==> src/rtl/noc_sim_pkg.sv <==
// noc_sim_pkg: shared constants for the generator/FIFO/sink link model
package noc_sim_pkg;
  localparam int FIFO_DEPTH = 4;
  localparam logic [1:0] BP_STALL = 2'd3;
endpackage

==> src/rtl/noc_link_fifo.sv <==
// noc_link_fifo: registered-count FIFO; push is refused whenever full, regardless of a same-cycle pop
module noc_link_fifo #(
  parameter int WIDTH = 32,
  parameter int DEPTH = 4
) (
  input  logic             clk,
  input  logic             rst,
  input  logic             push_i,
  input  logic [WIDTH-1:0] data_i,
  input  logic             pop_i,
  output logic [WIDTH-1:0] data_o,
  output logic             full_o,
  output logic             empty_o
);
  localparam int AW = $clog2(DEPTH);
  localparam int CW = $clog2(DEPTH + 1);
  logic [WIDTH-1:0] mem_q [DEPTH];
  logic [AW-1:0] wr_q, wr_d, rd_q, rd_d;
  logic [CW-1:0] count_q, count_d;
  logic wr, rd;
  assign full_o  = count_q == CW'(DEPTH);
  assign empty_o = count_q == '0;
  assign data_o  = mem_q[rd_q];
  always_comb begin
    wr = push_i & ~full_o;
    rd = pop_i & ~empty_o;
    wr_d = wr ? (wr_q == AW'(DEPTH - 1) ? '0 : wr_q + AW'(1)) : wr_q;
    rd_d = rd ? (rd_q == AW'(DEPTH - 1) ? '0 : rd_q + AW'(1)) : rd_q;
    count_d = (wr & ~rd) ? count_q + CW'(1) : (rd & ~wr) ? count_q - CW'(1) : count_q;
  end
  always_ff @(posedge clk or posedge rst)
    if (rst) begin
      wr_q <= '0;
      rd_q <= '0;
      count_q <= '0;
    end else begin
      wr_q <= wr_d;
      rd_q <= rd_d;
      count_q <= count_d;
    end
  always_ff @(posedge clk)
    if (wr) mem_q[wr_q] <= data_i;
endmodule

==> src/rtl/noc_sim_wrapper.sv <==
// noc_sim_wrapper: self-contained traffic generator -> link FIFO -> checking sink, status on out
module noc_sim_wrapper
  import noc_sim_pkg::*;
#(
  parameter int WIDTH = 32,
  parameter int ERR_INJECT_AT = 0
) (
`ifdef DIFF_REFCLK
  input  logic             ref_clk_p,
  input  logic             ref_clk_n,
`else
  input  logic             ref_clk,
`endif
  input  logic             rst,
  output logic [WIDTH-1:0] out
);
  logic clk;
`ifdef DIFF_REFCLK
  logic unused_ref_n;
  assign clk = ref_clk_p;
  assign unused_ref_n = ref_clk_n;
`else
  assign clk = ref_clk;
`endif
  logic [WIDTH-1:0] seq_q, seq_d, exp_q, exp_d, word, fifo_data;
  logic [WIDTH-2:0] cnt_q, cnt_d;
  logic [1:0] bp_q, bp_d;
  logic err_q, err_d, full, empty, push, pop;
  noc_link_fifo #(.WIDTH(WIDTH), .DEPTH(FIFO_DEPTH)) u_fifo (
    .clk(clk), .rst(rst), .push_i(push), .data_i(word), .pop_i(pop),
    .data_o(fifo_data), .full_o(full), .empty_o(empty)
  );
  always_comb begin
    push = ~full;
    word = (ERR_INJECT_AT != 0 && seq_q == WIDTH'(ERR_INJECT_AT)) ? seq_q ^ WIDTH'(1) : seq_q;
    seq_d = push ? seq_q + WIDTH'(1) : seq_q;
    pop = ~empty & (bp_q != BP_STALL);
    bp_d = bp_q + 2'd1;
    exp_d = pop ? exp_q + WIDTH'(1) : exp_q;
    cnt_d = (pop & ~&cnt_q) ? cnt_q + (WIDTH-1)'(1) : cnt_q;
    err_d = err_q | (pop & (fifo_data != exp_q));
  end
  always_ff @(posedge clk or posedge rst)
    if (rst) begin
      seq_q <= WIDTH'(1);
      exp_q <= WIDTH'(1);
      bp_q <= '0;
      cnt_q <= '0;
      err_q <= 1'b0;
    end else begin
      seq_q <= seq_d;
      exp_q <= exp_d;
      bp_q <= bp_d;
      cnt_q <= cnt_d;
      err_q <= err_d;
    end
  assign out = {err_q, cnt_q};
endmodule

==> config.mk <==
export PLATFORM = asap7
export DESIGN_NAME = noc_sim_wrapper
export DESIGN_NICKNAME = d
export VERILOG_FILES = /design/src/rtl/noc_sim_pkg.sv /design/src/rtl/noc_link_fifo.sv /design/src/rtl/noc_sim_wrapper.sv
export SDC_FILE = /design/constraint.sdc
export NUM_CORES = 1
export LEC_CHECK = 0
export BUFFER_PORTS_ARGS = -buffer_cell BUFx2_ASAP7_75t_R
export CAP_MARGIN = 20
export CORE_MARGIN = 1.2
export CORE_UTILIZATION = 45
export CORNER = TC
export DETAILED_ROUTE_END_ITERATION = 6
export SYNTH_ARGS = -nofsm -noshare
export SYNTH_HDL_FRONTEND = slang
export SYNTH_HIERARCHICAL = 1
export SYNTH_MINIMUM_KEEP_SIZE = 0
export SYNTH_SLANG_ARGS = --single-unit
export TNS_END_PERCENT = 10
==> constraint.sdc <==
# times in ps, capacitances in fF
create_clock -name ref_clk -period 560 [get_ports ref_clk]
set_input_delay 168 -clock ref_clk [delete_from_list [all_inputs] [get_ports ref_clk]]
set_output_delay 168 -clock ref_clk [all_outputs]
set_load 3 [all_outputs]
* After elaboration in Yosys (flattened, before gate mapping)
Memories as Yosys holds them, arrays and structs flattened.
Index checks and enable logic that the tools add are counted.
** Operators by class
- Add/sub/neg operators :: 8
- Multipliers :: 0
- Divide/modulo/power cells :: 0
- $lt $le $gt $ge :: 0
- Equal/unequal tests :: 5
- Shift operators :: 0
- Multiplexer cells :: 5
- Bitwise gates (word level) :: 10
- Reductions and logical operators :: 4
** Operators by type and width (count)
- 32-bit by 1-bit adder with 32-bit output (second input constant) :: 2
- 32-bit != test :: 1
- 31-bit by 1-bit adder with 31-bit output (second input constant) :: 1
- 31-bit AND reduction :: 1
- 2-bit by 1-bit adder with 2-bit output (second input constant) :: 3
- 1-bit AND :: 6
- 3-bit 2-to-1 mux :: 2
- 2-bit == test (second input constant) :: 2
- 2-bit 2-to-1 mux :: 2
- 3-bit by 1-bit adder with 3-bit output (second input constant) :: 1
- 3-bit == test (second input constant) :: 1
- 3-bit zero test :: 1
- 1-bit NOT :: 3
- 3-bit by 1-bit subtractor with 3-bit output (second input constant) :: 1
- 2-bit != test (second input constant) :: 1
- 2-bit nonzero test :: 1
- 1-bit zero test :: 1
- 1-bit 2-to-1 mux :: 1
- 1-bit OR :: 1
** Word-level totals
- Bits in registers :: 105
- Bits in latches :: 0
- RAM bits :: 128
- ROM bits :: 0
- Input port bits :: 2
- Output and inout port bits :: 32
- Word-level logic and storage cells :: 41
- Memories :: 1
** Memory list
- u_fifo.mem_q :: words 4, width 32, read ports 1, clocked after memory_dff 0, write ports 1, RTL line noc_link_fifo.sv:17 : logic [WIDTH-1:0] mem_q [DEPTH];

* Logic depth before layout (Yosys ltp)
Gate-level depths: netlist of the first run.
- Depth after elaboration :: 7
- Depth in mapped cells :: 10
- Mapped depth without buffers :: 8

* By module
Netlist of the first run, hierarchy kept.
** Modules (own cells, without submodules)
- noc_link_fifo :: instances 1, cells an instance 707, area each 91.256 um^2, seq. area each 39.978 um^2
- noc_sim_wrapper :: instances 1, cells an instance 459, area each 75.962 um^2, seq. area each 37.150 um^2

* Worst setup path after synthesis of the first run
OpenSTA, ideal clock, no wires.
- Path type :: register to register
- Start :: register u_fifo.count_q[0]
- End :: register seq_q[31]
- Library setup time :: 18.9 ps
- Arrival time :: 377.3 ps
- Setup slack :: 163.8 ps
- Cell stages (with the launch flop) :: 10
- Buffers on the path :: 2
- Path through :: DFFASRHQNx1 NAND2x2 NOR2x1 OR5x1 OR3x1 BUFx2 OR4x1 BUFx2 OR4x1 XNOR2x2
** On the way
- Word-level cells in the longest chain between the ends :: 1
** Ends and longest elaborated chain
- from (decl) :: RTL line noc_link_fifo.sv:19 : logic [CW-1:0] count_q, count_d;
- from (signal assigned) :: RTL line noc_link_fifo.sv:39 : count_q <= count_d;
- 3-bit == test :: RTL line noc_link_fifo.sv:21 : assign full_o = count_q == CW'(DEPTH);
- named net full :: RTL line noc_sim_wrapper.sv:28 : logic err_q, err_d, full, empty, push, pop;
- to (signal assigned) :: RTL line noc_sim_wrapper.sv:51 : seq_q <= seq_d;
- to (decl) :: RTL line noc_sim_wrapper.sv:25 : logic [WIDTH-1:0] seq_q, seq_d, exp_q, exp_d, word, fifo_data;
The timed path passes the listed nets, and every way through them passes these cells.
A chain may end at the register's enable or synchronous reset.

* Final worst setup path of the first run
Ends and elaborated chain as after synthesis.

==> qor.yml, run 1 <==
status: "complete, no violations"
hold_buffers: 0
finalWorstSetupSlack_ps: 131
design.die.area_um2: 470
floorplan.initialDensity: 0.460
finalCriticalPeriod_ps: 429
synthesis.yosys.warnings: 33
place.gp.congestion: 0.547
power.static_leakage_nw: 168
yosys-top-cells-count: "INVx1_ASAP7_75t_R (140), DFFHQNx1_ASAP7_75t_R (128), NOR2x1_ASAP7_75t_R (107), DFFASRHQNx1_ASAP7_75t_R (105), AO21x1_ASAP7_75t_R (103)"
fin_worst_skew_ps: 8.58
cp_max_stage_cell: "DFFASRHQNx1_ASAP7_75t_R"
synth.cell_area_um2: 167
vdd_ir_drop_max_v: 0.00143
post_cts.resized_instances: 0
max_buffers_root_to_sink: 3
worst_skew_pair.late_latency_ps: 104
area.growth.synth_to_final_pct: 7.59
clkPwrFrac: 0.497
relSlewSlack: 0.379
power.density_cell_area_nw_per_um2: 4540
asyncSetResetFlopFracSynth: 0.451
port_buffers: 33
report.final.slew_viol_count: 0
clock_tree_from_tritoncts: "done"
synth.yosys.seq_area_share: 0.461
synth_top_cell_by_area: "DFFASRHQNx1_ASAP7_75t_R"
die_h_um: 21.7
timing.critical_path.slowest_cell_delay_ps: 85
worstPathRequired_ps: 640
core.rowCount: 70
synth_top_area_frac: 0.238
holdWs_ps: 55.3
crit_path_max_fanout: 9
synth_ff_type: "DFFHQNx1_ASAP7_75t_R"
hold_path.class: "reg -> reg"
arrival_time_of_data_at_the_critical_path_endpoint_ps: 509
num_antenna_cells: 0
timing.critical_path.cells: "NAND2x2, NOR2x1, OR5x1, OR3x1, OR4x1, OR4x1, XNOR2x2"
setup.worst_path.start_class: "flop"
drt_wirelength_um: 3120
cts_made_buffers: 29
proportion_of_power_drawn_by_flip_flops_and_latches: 0.490
number_of_levels_in_the_clock_h_tree: 1
post-synth-top-count-cell: "INVx1_ASAP7_75t_R"
total_clock_sinks: 233
via_count_of_the_first_global_routing_pass: 9230
clock_pin_slew_reported_for_the_worst_setup_and_hold_paths_after_clock_tree_synthesis_ps: 16
clockRootBuffer: "BUFx4_ASAP7_75t_R"
net_count_of_the_finished_layout: 1285
switching_share: 0.229
core_area_um2: 363
critical_path.top_delay_family: "simple AND/OR/NAND/NOR gates"
yosys_register_bits: 233
drtAntennaViolNets: 0
placement.setup.worst_slack_ps: 141
via_count: 10166
critical_path.endpoint_type: "flop"
drtPass1Iterations: 6
comb_power_share: 0.013
post_drt_via_cell_ratio: 7.03
synth_area_per_cell_um2: 0.143
global_route_usage_sum: 0.0788
final-hold-violation-count: 0
drt_drc_violations_left: 0
power.internal_uw: 630
rsz0062_at_grt: "no"
tns_ps: 0
global_route.overflow_total: 0
synth_cell_type_count: 30
buffers_inverters_on_critical_path: 0
netSwitchingPower_uw: 187
cts_setup_buffers: 0
avgRoutedWirePerCell_um: 2.16
grt_start_max_net_pins: 89
worst_path_most_repeated_cell: "OR4x1_ASAP7_75t_R"
grt_first_pass_wirelength_um: 4890
post_route_cells_drive_above_1_share: 0.286
final.period_utilization: 0.766
timing_worst_setup_path_type: "reg -> reg"
drt_first_iter_violations: 211
pin_count: 34
netlist_top_cells_area: "DFFASRHQNx1_ASAP7_75t_R (24%), DFFHQNx1_ASAP7_75t_R (22%), XNOR2x2_ASAP7_75t_R (8.0%)"
setup_viol: 0
max_slew.worst_pin.slew_ps: 199
achievable-frequency_mhz: 2330
cap_violations: 0
die_w_um: 21.7
postSynthCellCount: 1166
dp_wirelength_um: 2040
==> power groups by stage <==
stage | Combinational [mW] | Clock [mW] | Sequential [mW]
floorplan | 0.00852 | 0 | 0.412
global placement | 0.0101 | 0 | 0.412
detailed placement | 0.0101 | 0 | 0.412
CTS | 0.0101 | 0.410 | 0.400
global route | 0.0113 | 0.429 | 0.399
finish | 0.0102 | 0.406 | 0.400
==> cell type report <==
| cell class | count | area [um2] |
|---|---|---|
| clock buffer | 52 | 7.07 |
| tie | 105 | 4.59 |
| timing repair buffer | 46 | 3.78 |
| tap | 140 | 4.08 |
| clock inverter | 2 | 0.117 |
| inverter | 140 | 6.15 |
| sequential | 233 | 77.1 |
| fill | 1877 | 183 |
| multi-input combinational | 728 | 77.0 |
==> cell families (layout without fill, tap and decap cells) <==
| logic type | count (synthesis) | after routing | synth area share |
|---|---|---|---|
| flip-flops | 233 | 233 | 0.461 |
| XOR/XNOR | 116 | 116 | 0.112 |
| AND/OR/NAND/NOR | 359 | 359 | 0.198 |
| buffers and inverters | 203 | 240 | 0.0779 |
| other | 2 | 105 | 0.000523 |
| AO/OA/AOI/OAI | 253 | 253 | 0.150 |
==> final timing paths <==
path                                        start             end  slack [ps]  cells past startpoint
min in group asynchronous                     rst  u_fifo/rd_q[1]          81                      2
max in group asynchronous                     rst       exp_q[29]         328                      3
worst max register to register  u_fifo/count_q[0]       seq_q[31]         131                      7
worst min-delay path                      bp_q[0]         bp_q[0]          55                      0
worst min register to register            bp_q[0]         bp_q[0]          55                      0
worst max-delay path            u_fifo/count_q[0]       seq_q[31]         131                      7
==> per-layer routing <==
metal | track usage | share of wire | wire (um) | up-vias
M3 | 0.160 | 0.49 | 1530 | 367
M2 | 0.194 | 0.43 | 1340 | 5752
M5 | 0.0138 | 0.024 | 75 | 0
M6 | 0 | 0 | 0 | 0
M7 | 0 | 0 | 0 | -
M1 | - | - | - | 3971
M4 | 0.0160 | 0.057 | 178 | 76
==> state kept, by name (all words and copies together), names as in the netlist <==
name,cells
cnt_q,31
u_fifo/mem_q,128
bp_q,2
u_fifo/rd_q,2
seq_q,32
u_fifo/count_q,3
exp_q,32
err_q,1
u_fifo/wr_q,2
==> placed cells by master, fill, tap and decap left out, drive strengths merged <==
| cell type | instances |
|---|---|
| TIEHI | 105 |
| XOR2 | 27 |
| OR3 | 43 |
| OR2 | 13 |
| NOR2 | 107 |
| OA21 | 34 |
| XNOR2 | 89 |
| AND4 | 1 |
| OA211 | 37 |
| AOI22 | 1 |
| AND2 | 16 |
| AOI21 | 1 |
| OR5 | 19 |
| DFFHQN | 128 |
| INV | 142 |
| OAI21 | 15 |
| DFFASRHQN | 105 |
| NOR3 | 4 |
| NAND2 | 68 |
| AO21 | 165 |
| BUF | 98 |
| AND3 | 35 |
| OR4 | 53 |
==> metrics by stage <==
stage | power, mW | area, um2 | instances | utilization
after global routing | 0.840 | 180 | 1446 | 0.495
after detailed placement | 0.422 | 173 | 1392 | 0.475
after CTS | 0.821 | 180 | 1446 | 0.495
after floorplan | 0.421 | 172 | 1269 | -
after global placement | 0.422 | 173 | 1392 | 0.475
final | 0.817 | 180 | 1446 | 0.495
Note: power is estimated with default switching activity, not from simulation.
==> inputs of run 2 (changes only) <==
Clock period 560 ps to 400 ps, I/O delays scaled along.
==> run 2 against run 1 <==
  * Via count rose by 1.7%
  * Setup slack worse by 120 ps
  * Combinational power grew 46%
  * Design area up 1.8%
  * Global-route usage down 0.051 points
  * Clock power up 38%
  * Maximum frequency rose by 11%
  * Die area did not move
  * Non-clock buffer count increased by 29
  * Register-to-register slack worse by 120 ps
  * Critical path type unchanged
  * Largest cell class unchanged
==> qor.yml, run 2 (synthesis results as in run 1) <==
proportion_of_power_drawn_by_flip_flops_and_latches: 0.494
grt_start_max_net_pins: 44
post_drt_via_cell_ratio: 7.01
crit_path_max_fanout: 8
post_route_cells_drive_above_1_share: 0.303
rsz0062_at_grt: "no"
net_count_of_the_finished_layout: 1314
max_flop_register: "u_fifo/mem_q"
final.period_utilization: 0.965
achievable-frequency_mhz: 2590
gr-usage-m4: 0.0143
grt_first_pass_wirelength_um: 4900
area.growth.synth_to_final_pct: 9.48
largest_registers: "u_fifo/mem_q: 128 flops, exp_q: 32 flops, seq_q: 32 flops"
num_antenna_cells: 0
clock_pin_slew_reported_for_the_worst_setup_and_hold_paths_after_clock_tree_synthesis_ps: 16
final_cell_area_um2: 183
floorplan.initialDensity: 0.460
relSlewSlack: 0.648
placed_area_um2: 176
max_buffers_root_to_sink: 3
comb_power_share: 0.013
global_route_usage_sum: 0.0783
report.final.slew_viol_count: 0
global_route.overflow_total: 0
drt_wirelength_um: 3120
cap_violations: 0
core.rowCount: 70
die_h_um: 21.7
worstReg2RegEnd: "seq_q[31]"
groute.layer.m2.usage: 0.199
clkPwrFrac: 0.493
core_area_um2: 363
final-hold-violation-count: 0
fin_worst_skew_ps: 7.53
drt_first_iter_violations: 314
finalCriticalPeriod_ps: 386
timing_worst_setup_path_type: "reg -> reg"
design.die.area_um2: 470
setup.worst_path.start_class: "flop"
status: "complete, no violations"
max_slew.worst_pin.slew_ps: 113
fill_cells: 1858
number_of_levels_in_the_clock_h_tree: 1
r2r_cells: 7
grt-busiest-layer: "M2"
setup_viol: 0
finalWorstSetupSlack_ps: 14.2
via_count: 10336
avgRoutedWirePerCell_um: 2.11
port_buffers: 33
multi_input_combinational_cell_area_um2: 77.0
total_clock_sinks: 233
clockRootBuffer: "BUFx4_ASAP7_75t_R"
worstPathRequired_ps: 479
pin_count: 34
largest_register_ffs: 128
netSwitchingPower_uw: 259
worst_skew_pair.late_latency_ps: 101
top_library_cells_by_usage_in_the_layout_fill_and_taps_aside: "INVx1_ASAP7_75t_R (140), DFFHQNx1_ASAP7_75t_R (128), NOR2x1_ASAP7_75t_R (107)"
dp_wirelength_um: 2130
drt_drc_violations_left: 0
power.static_leakage_nw: 176
placement.setup.worst_slack_ps: 17.5
clock_tree_from_tritoncts: "done"
cts_made_buffers: 29
hold_path.class: "in -> async"
final-seq-area_um2: 77.1
place.gp.congestion: 0.553
timing.critical_path.from: "u_fifo/count_q[1]"
via_count_of_the_first_global_routing_pass: 9305
use_m3: 0.156
vdd_ir_drop_max_v: 0.00225
regToRegSetupSlack_ps: 14
power.internal_uw: 876
final_common_cell: "INVx1_ASAP7_75t_R"
drtPass1Iterations: 4
power.density_cell_area_nw_per_um2: 6200
die_w_um: 21.7
critical_path.endpoint_type: "flop"
drtAntennaViolNets: 0
r2r_start: "u_fifo/count_q[1]"
report.power.total_mw: 1.14
arrival_time_of_data_at_the_critical_path_endpoint_ps: 465
tns_ps: 0
switching_share: 0.228
-- run 2: cell types whose count changed in the layout (fill, tap and decap cells not counted) --
cell | previous run | this run
BUFx3_ASAP7_75t_R | 9 | 29
OR4x2_ASAP7_75t_R | 0 | 1
BUFx10_ASAP7_75t_R | 2 | 3
BUFx12f_ASAP7_75t_R | 0 | 1
BUFx2_ASAP7_75t_R | 48 | 51
BUFx6f_ASAP7_75t_R | 4 | 11
OR4x1_ASAP7_75t_R | 53 | 52
BUFx4_ASAP7_75t_R | 6 | 3
-- run 2: final cells by class --
cell class / instances / share of cell area
sequential: 233 / 0.421
multi-input combinational: 728 / 0.421
timing repair buffer: 75 / 0.0383
clock buffer: 52 / 0.0381
inverter: 140 / 0.0336
tie: 105 / 0.0251
tap: 140 / 0.0223
clock inverter: 2 / 0.000637
-- run 2: worst max-delay path by stage --
stage / cells after the start / endpoint / slack (ps)
after floorplan: 9 / seq_q[31] / 4
after global placement: 7 / seq_q[31] / 18
after detailed placement: 7 / seq_q[31] / 18
after CTS: 7 / seq_q[31] / 10
after global routing: 7 / seq_q[31] / 3
final: 7 / seq_q[31] / 14
-- run 2: per-layer routing --
| metal | part of all wire | wire length, um | vias up |
|---|---|---|---|
| M7 | 0 | 0 | - |
| M6 | 0 | 0 | 0 |
| M5 | 0.022 | 69 | 0 |
| M4 | 0.058 | 181 | 64 |
| M3 | 0.48 | 1500 | 380 |
| M2 | 0.44 | 1370 | 5861 |
| M1 | - | - | 4031 |
-- run 2: power groups by stage --
| stage | sequential, mW | combinational [mW] | clock, mW |
|---|---|---|---|
| final | 0.560 | 0.0149 | 0.560 |
| after detailed placement | 0.577 | 0.0147 | 0 |
| after CTS | 0.560 | 0.0147 | 0.568 |
| after global routing | 0.559 | 0.0165 | 0.592 |
| after global placement | 0.577 | 0.0147 | 0 |
| after floorplan | 0.577 | 0.0119 | 0 |
-- run 2: timing repair --
action	in CTS	in global routing
setup buffers	0	0
endpoints found under the setup margin	0	2
hold buffers	0	0
resized for setup	0	2
-- run 2: per-stage QoR --
stage	hold slack [ps]	std cells	util
floorplan	50.9	1269	-
global placement	52.4	1421	0.484
detailed placement	52.8	1421	0.484
CTS	29.9	1475	0.504
global route	30.2	1475	0.504
finish	35.1	1475	0.504
-- run 2: critical path, stage by stage (launching register included) --
cell and delay, ps:
DFFASRHQNx1_ASAP7_75t_R 78, NAND2x2_ASAP7_75t_R 24, NOR2x1_ASAP7_75t_R 16, OR5x1_ASAP7_75t_R 51
OR3x1_ASAP7_75t_R 54, OR4x2_ASAP7_75t_R 66, OR4x1_ASAP7_75t_R 43, XNOR2x2_ASAP7_75t_R 30
